**src/rtl/hub_pkg.sv**
```systemverilog
// Shared definitions for HUB <-> IEEE-754 format conversion: biases, value classes and
// the canonical quiet-NaN pattern.
package hub_pkg;

  localparam int unsigned MaxW = 64;

  typedef enum logic [2:0] {
    ClsZero,
    ClsUnder,
    ClsNormal,
    ClsInf,
    ClsNan
  } hub_class_e;

  function automatic int unsigned hub_bias(int unsigned e);
    return 32'd1 << (e - 1);
  endfunction

  function automatic int unsigned ieee_bias(int unsigned e);
    return (32'd1 << (e - 1)) - 32'd1;
  endfunction

  localparam int unsigned HubBias  = hub_bias(8);
  localparam int unsigned IeeeBias = ieee_bias(8);

  // Quiet NaN fraction for an m-bit field: MSB only; callers slice the low m bits.
  function automatic logic [MaxW-1:0] canon_nan_frac(int unsigned m);
    logic [MaxW-1:0] r;
    r        = '0;
    r[m - 1] = 1'b1;
    return r;
  endfunction

endpackage

```
**src/rtl/hub_ieee_round.sv**
```systemverilog
// Combinational classify and round-to-nearest-even of a HUB exponent/mantissa pair
// into IEEE-754 exponent and fraction fields.
module hub_ieee_round
  import hub_pkg::*;
#(
  parameter int unsigned M = 23,
  parameter int unsigned E = 8
) (
  input  logic [E-1:0] hub_exp,
  input  logic [M-1:0] hub_man,
  output hub_class_e   cls,
  output logic [E-1:0] ieee_exp,
  output logic [M-1:0] ieee_frac
);

  localparam logic [E-1:0] BiasDelta = E'(hub_bias(E) - ieee_bias(E));

  logic carry;

  // The dropped implicit LSB is always an exact tie: odd mantissas round up to even.
  assign {carry, ieee_frac} = {1'b0, hub_man} + (M+1)'(hub_man[0]);
  assign ieee_exp           = hub_exp - BiasDelta + E'(carry);

  always_comb begin
    cls = ClsNormal;
    if (hub_exp == '0) begin
      cls = ClsZero;
    end else if (hub_exp == E'(1)) begin
      cls = ClsUnder;
    end else if (&hub_exp) begin
      cls = (hub_man == '0) ? ClsInf : ClsNan;
    end
  end

endmodule

```
**src/rtl/hub_to_ieee_conv.sv**
```systemverilog
// Two-stage valid/ready converter from HUB floating point to IEEE-754.
// Sticky exception flags are built only when HUB2IEEE_FLAGS_EN is defined.
module hub_to_ieee_conv
  import hub_pkg::*;
#(
  parameter int unsigned M = 23,
  parameter int unsigned E = 8
) (
  input  logic           clk,
  input  logic           rst_n,
  input  logic           in_valid,
  output logic           in_ready,
  input  logic [E+M:0]   in_data,
  output logic           out_valid,
  input  logic           out_ready,
  output logic [E+M:0]   out_data,
  output logic [2:0]     flags,
  input  logic           flag_clr
);

  localparam logic [MaxW-1:0] NanFull = canon_nan_frac(M);

  logic [M-1:0] nan_frac;
  assign nan_frac = NanFull[M-1:0];

  hub_class_e   rd_cls;
  logic [E-1:0] rd_exp;
  logic [M-1:0] rd_frac;

  hub_ieee_round #(
    .M (M),
    .E (E)
  ) u_round (
    .hub_exp   (in_data[E+M-1:M]),
    .hub_man   (in_data[M-1:0]),
    .cls       (rd_cls),
    .ieee_exp  (rd_exp),
    .ieee_frac (rd_frac)
  );

  logic         init_q;
  logic         s1_valid_q;
  logic         s1_sign_q;
  hub_class_e   s1_cls_q;
  logic [E-1:0] s1_exp_q;
  logic [M-1:0] s1_frac_q;
  logic         out_valid_q;
  logic [E+M:0] out_data_q;

  logic s2_adv;
  logic in_xfer;

  // init_q keeps in_ready low until the first clock after reset release.
  assign s2_adv   = !out_valid_q || out_ready;
  assign in_ready = init_q && (!s1_valid_q || s2_adv);
  assign in_xfer  = in_valid && in_ready;

  always_ff @(posedge clk or negedge rst_n) begin
    if (!rst_n) begin
      init_q     <= 1'b0;
      s1_valid_q <= 1'b0;
      s1_sign_q  <= 1'b0;
      s1_cls_q   <= ClsZero;
      s1_exp_q   <= '0;
      s1_frac_q  <= '0;
    end else begin
      init_q <= 1'b1;
      if (in_ready) begin
        s1_valid_q <= in_valid;
      end
      if (in_xfer) begin
        s1_sign_q <= in_data[E+M];
        s1_cls_q  <= rd_cls;
        s1_exp_q  <= rd_exp;
        s1_frac_q <= rd_frac;
      end
    end
  end

  logic [E+M:0] asm_data;
  logic [2:0]   asm_flags;

  // Flag order: {invalid, underflow, inexact}.
  always_comb begin
    asm_data  = {s1_sign_q, s1_exp_q, s1_frac_q};
    asm_flags = 3'b001;
    unique case (s1_cls_q)
      ClsZero: begin
        asm_data  = {s1_sign_q, {(E+M){1'b0}}};
        asm_flags = 3'b000;
      end
      ClsUnder: begin
        asm_data  = {s1_sign_q, {(E+M){1'b0}}};
        asm_flags = 3'b011;
      end
      ClsInf: begin
        asm_data  = {s1_sign_q, {E{1'b1}}, {M{1'b0}}};
        asm_flags = 3'b000;
      end
      ClsNan: begin
        asm_data  = {1'b0, {E{1'b1}}, nan_frac};
        asm_flags = 3'b100;
      end
      default: ;
    endcase
  end

  always_ff @(posedge clk or negedge rst_n) begin
    if (!rst_n) begin
      out_valid_q <= 1'b0;
      out_data_q  <= '0;
    end else if (s2_adv) begin
      out_valid_q <= s1_valid_q;
      if (s1_valid_q) begin
        out_data_q <= asm_data;
      end
    end
  end

  assign out_valid = out_valid_q;
  assign out_data  = out_data_q;

`ifdef HUB2IEEE_FLAGS_EN
  logic [2:0] s2_flags_q;
  logic [2:0] flags_q;

  // A clear in the same cycle as a transfer still leaves that transfer's flags set.
  always_ff @(posedge clk or negedge rst_n) begin
    if (!rst_n) begin
      s2_flags_q <= '0;
      flags_q    <= '0;
    end else begin
      if (s2_adv && s1_valid_q) begin
        s2_flags_q <= asm_flags;
      end
      flags_q <= (flag_clr ? 3'b000 : flags_q) |
                 ((out_valid_q && out_ready) ? s2_flags_q : 3'b000);
    end
  end

  assign flags = flags_q;
`else
  logic unused_cfg;
  assign unused_cfg = flag_clr ^ (^asm_flags);
  assign flags      = 3'b000;
`endif

endmodule

```
**config.mk**
```make
export PLATFORM = asap7
export DESIGN_NAME = hub_to_ieee_conv
export DESIGN_NICKNAME = d
export VERILOG_FILES = /design/src/rtl/hub_pkg.sv /design/src/rtl/hub_ieee_round.sv /design/src/rtl/hub_to_ieee_conv.sv
export SDC_FILE = /design/constraint.sdc
export NUM_CORES = 1
export LEC_CHECK = 0
export BUFFER_PORTS_ARGS = -buffer_cell BUFx2_ASAP7_75t_R
export CORE_MARGIN = 1.2
export CORE_UTILIZATION = 30
export CORNER = TC
export CTS_BUF_LIST = BUFx8_ASAP7_75t_R
export CTS_CLUSTER_DIAMETER = 8
export CTS_CLUSTER_SIZE = 10
export DETAILED_ROUTE_END_ITERATION = 12
export PLACE_DENSITY_LB_ADDON = 0.1
export REMOVE_ABC_BUFFERS = 1
export SYNTH_ARGS = -nofsm -noshare
export SYNTH_HDL_FRONTEND = slang
export SYNTH_SLANG_ARGS = --single-unit
```
**constraint.sdc**
```tcl
# times in ps, capacitances in fF
create_clock -name clk -period 570 [get_ports clk]
set_input_delay 114 -clock clk [delete_from_list [all_inputs] [get_ports clk]]
set_output_delay 114 -clock clk [all_outputs]
set_load 1 [all_outputs]
```
Word-level counts from Yosys, hierarchy flattened
Cells that the tools add are included.
{"block": "word_totals", "latch_bits": 0, "mem_count": 0, "inputBits": 37, "ff_bits": 70, "word_cells": 32, "out_inout_bits": 37, "ram_bits": 0, "romBits": 0}
{"block": "op_classes", "addsub": 3, "muxes": 5, "n_mul": 0, "n_bitwise": 0, "eq_ne": 4, "n_reduce_logical": 12, "magnitude_cmp": 0, "shift": 0, "n_div": 0}
{"operator": "$pmux W32 S3", "count": 1}
{"operator": "$add A23 B1 Y24", "count": 1}
{"operator": "$logic_not A23 Y1", "count": 1}
{"operator": "$mux W3", "count": 4}
{"operator": "$add A8 B1 Y8", "count": 1}
{"operator": "$eq A8 B1 Y1 const B", "count": 1}
{"operator": "$logic_not A8 Y1", "count": 1}
{"operator": "$reduce_and A8 Y1", "count": 1}
{"operator": "$sub A8 B1 Y8 const B", "count": 1}
{"operator": "$eq A3 B1 Y1 const B", "count": 1}
{"operator": "$eq A3 B2 Y1 const B", "count": 1}
{"operator": "$eq A3 B3 Y1 const B", "count": 1}
{"operator": "$logic_not A3 Y1", "count": 1}
{"operator": "$logic_and A1 B1 Y1", "count": 2}
{"operator": "$logic_not A1 Y1", "count": 2}
{"operator": "$logic_or A1 B1 Y1", "count": 2}
{"operator": "$reduce_and A2 Y1", "count": 1}
{"operator": "$reduce_or A2 Y1", "count": 1}

Logic depth before layout (Yosys ltp)
{"block": "logic_depth", "word_depth": 5, "ltp_mapped": 7, "mapped_depth_nobuf": 5}

Hierarchy
A second synthesis with hierarchy kept.
{"block": "hier_totals", "cells_unflattened": 354, "area_unflattened_um2": 55.054}
{"module": "hub_to_ieee_conv", "seq_area_each_um2": 26.536, "instances": 1, "cells_each": 270, "area_per_inst_um2": 44.863}
{"module": "hub_ieee_round", "seq_area_each_um2": 0.000, "instances": 1, "cells_each": 84, "area_per_inst_um2": 10.191}

Worst setup path after synthesis
No wires, ideal clock.
{"block": "synth_path", "path_type": "input to register", "start": "input port in_data[3]", "end": "register s1_frac_q[22]", "setup_ps": 18.8, "path_slack_ps": 251.0, "cell_stages": 6, "arrival_ps": 300.2, "n_path_buf": 1, "t_required_ps": 551.2, "cell_sequence": "AND4x2 AND4x1 BUFx6f AND4x2 XOR2x1 OA21x2"}
{"block": "synth_between", "elab_chain_cells": 1}
{"item": "start: declaration", "line_no": "hub_to_ieee_conv.sv:13", "text": "input logic [E+M:0] in_data,"}
{"item": "$add A23 B1 Y24", "line_no": "hub_ieee_round.sv:21", "text": "assign {carry, ieee_frac} = {1'b0, hub_man} + (M+1)'(hub_man[0]);"}
{"item": "end signal: assignment", "line_no": "hub_to_ieee_conv.sv:75", "text": "s1_frac_q <= rd_frac;"}
{"item": "end: declaration", "line_no": "hub_to_ieee_conv.sv:46", "text": "logic [M-1:0] s1_frac_q;"}
No other way between the ends.
A chain may end at the register's enable or synchronous reset.

Worst setup path after layout
{"block": "layout_path", "start": "register s1_valid_q", "end": "register s1_frac_q[7]"}
{"block": "layout_between", "elab_chain_cells": 4}
{"item": "start: declaration", "line_no": "hub_to_ieee_conv.sv:42", "text": "logic s1_valid_q;"}
{"item": "start signal: assignment", "line_no": "hub_to_ieee_conv.sv:69", "text": "s1_valid_q <= in_valid;"}
{"item": "$logic_not A1 Y1", "line_no": "hub_to_ieee_conv.sv:55", "text": "assign in_ready = init_q && (!s1_valid_q || s2_adv);"}
{"item": "$logic_or A1 B1 Y1", "line_no": "hub_to_ieee_conv.sv:55"}
{"item": "$logic_and A1 B1 Y1", "line_no": "hub_to_ieee_conv.sv:55"}
{"item": "$logic_and A1 B1 Y1", "line_no": "hub_to_ieee_conv.sv:56", "text": "assign in_xfer = in_valid && in_ready;"}
No other way between the ends.

==> results.txt <==
Starting Density = 0.3100
required time of the critical path = 605 ps
Pleak = 40.62 nW
min-delay worst type = reg2reg
Port-buffer cells = 68
Core ar. = 172.2 um2
vias in the first global route = 3,408
top_reg_cell synth = DFFASRHQNx1
Max Freq = 2775 MHz
Mapped Cells = 344
yosys warns = 1
antenna cells = 0
DRT M2 WL = 470 um
total negative slack = 0 ps
Clock Skews = 2.561 ps
Critical Path Source Type = register
synth unique cells = 39
first-pass GRT wire length = 1743 um
clock sink total = 68
I/O pin cnt = 74
Total Routing Usage GR = 0.05614
Hold Fails Final Rpt = 0
Pwr Density = 7030 nW/um2
DRT Wirelength = 1114 um
vias = 3,642
Worst-Skew Late Latency = 53 ps
Avg WL per Cell = 1.927 um
Worst Path Max Fanout = 22
RSZ-0062 raised after global routing = false
fin crit share = 0.6323
CTS clk-pin slew, worst paths = 16 ps
fraction of registers with async set/reset = 1.000
CTS resizes = 0
routed wl M4 = 74 um
placed wire-length estimate = 810.5 um
RePlAce Congestion = 0.5251
post-route antenna net violation count = 0
Mapped Avg Cell Area = 0.1551 um2
# hold bufs at CTS = 0
Final min period = 360.4 ps
Final setup viols = 0
# DRC = 0
Die ar. = 247.7 um2
row count = 48
worst vdd ir = 1.530 mV
final-report max-slew violation count = 0
number of max-cap violations = 0
placed cell areas = 62.72 um2
CTS tree = done
Slew headroom = 0.3165
P&R area growth vs syn = 21.69%
Slew @ Worst Pin = 218.7 ps
nets = 514
#FFs+latches synth = 68
largest net degree at the start of global routing = 69
status = finished, final reports clean
setup bufs post-CTS = 0
crit end category = register
DR WL M3 = 518 um
Overflow after GRT = 0
TritonCTS buffer count = 9
Root Buffer = BUFx8
htree depth = 3
Via density = 6.301
Crit Path Class = reg2reg
ratio of cells with drive above 1 in the final layout = 0.3216
DR pass1 iterations = 4
Die Wd = 15.74 um
die height = 15.74 um
Clock Tree Buf Depth = 2
post-route cell area = 64.94 um2
Seq/Total Area, Yosys = 0.4831
initial DRC count = 83
crit path DAT = 396 ps
Mapped Area = 53.36 um2
==> synthesized netlist by cell type, types with 5 or more instances <==
library cell / count / area, um2
NOR2x1: 8 / 0.6998
OAI22x1: 21 / 3.062
AND5x1: 5 / 0.5832
OR4x1: 6 / 0.6124
AND3x1: 16 / 1.400
XOR2x2: 12 / 1.925
AO21x1: 20 / 1.750
OAI21x1: 8 / 0.9331
OA21x2: 25 / 2.552
AND2x2: 7 / 0.6124
DFFASRHQNx1: 68 / 25.78
INVx1: 40 / 1.750
NAND2x1: 19 / 1.662
BUFx2: 15 / 1.094
AOI21x1: 20 / 2.333
AND4x2: 6 / 0.6998
==> power by group <==
group          internal (mW)  switching, mW
Sequential             0.178         0.0321
Combinational         0.0635         0.0631
Clock                 0.0638         0.0562
==> flip-flops by register name (all words and copies together) (netlist names) <==
register and count:
out_data 31, s1_frac_q 22, s1_exp_q 8, s1_cls_q 3, init_q 1, out_valid 1, s1_sign_q 1, s1_valid_q 1
==> through the flow <==
step / power (mW) / utilization / hold WS [ps] / instances / setup slack [ps]
after floorplan: 0.2908 / - / 55.13 / 392 / 116.9
after global placement: 0.3417 / 0.3643 / 56.95 / 562 / 162.6
after detailed placement: 0.3423 / 0.3643 / 57.13 / 562 / 162.1
after CTS: 0.4628 / 0.3772 / 56.90 / 578 / 208.7
after global routing: 0.4772 / 0.3772 / 57.71 / 578 / 197.0
final: 0.4565 / 0.3772 / 56.73 / 578 / 209.6
==> logic make-up (layout without fill, tap and decap cells) <==
group	count (synthesis)	in the layout	synth area share
compound gates	109	109	0.2407
simple gates	87	87	0.1582
flops	68	68	0.4831
buf+inv	63	130	0.07077
xor+xnor	15	15	0.04563
other cells	2	73	0.001639
==> final cells by class <==
type | instances | area [um2]
Clock inverter | 6 | 0.4666
Fill cell | 881 | 107.2
Sequential cell | 68 | 25.78
Multi-Input combinational cell | 211 | 23.72
Tie cell | 73 | 3.193
Inverter | 40 | 1.750
Timing Repair Buffer | 74 | 5.482
Tap cell | 96 | 2.799
Clock buffer | 10 | 1.750
==> path summary, 6_finish.rpt <==
| check | slack (ps) | to | cells after the start | from |
|---|---|---|---|---|
| min | 57 | out_data[18] | 1 | s1_frac_q[18] |
| max in group asynchronous | 407 | out_data[14] | 2 | rst_n |
| max reg2reg | 210 | s1_frac_q[7] | 5 | s1_valid_q |
| min in group asynchronous | 107 | out_data[28] | 2 | rst_n |
| max | 210 | s1_frac_q[7] | 5 | s1_valid_q |
| min reg2reg | 57 | out_data[18] | 1 | s1_frac_q[18] |
==> worst max-delay path: stages, from the launching register on <==
cell,delay (ps)
DFFASRHQNx1,80
OR3x1,41
AND2x2,26
NAND2x1,87
BUFx3,67
OA21x2,33
==> placed cells by master (no fill, tap or decap), drive strengths merged <==
master,synthesis,layout
BUF,23,84
AND3,17,17
AND5,5,5
AOI22,4,4
NAND2,19,19
OR5,2,2
DFFASRHQN,68,68
NOR3,1,1
XNOR2,1,1
INV,40,46
OA31,1,1
OAI22,21,21
OR2,4,4
AND2,7,7
AO21,21,21
OAI21,8,8
AOI211,4,4
AO221,1,1
AOI21,20,20
OR3,4,4
OR4,8,8
TIELO,1,4
OA211,4,4
AND4,10,10
NOR2,8,8
OA21,25,25
XOR2,14,14
NAND3,2,2
TIEHI,1,69
==> layer usage <==
layer,share of wire,global-route usage
M2,0.42,0.1292
M3,0.46,0.1039
M4,0.066,0.01798
M5,0.046,0.02533
M6,0,0
M7,0,0
No activity file was read; power rests on OpenSTA's default activity.
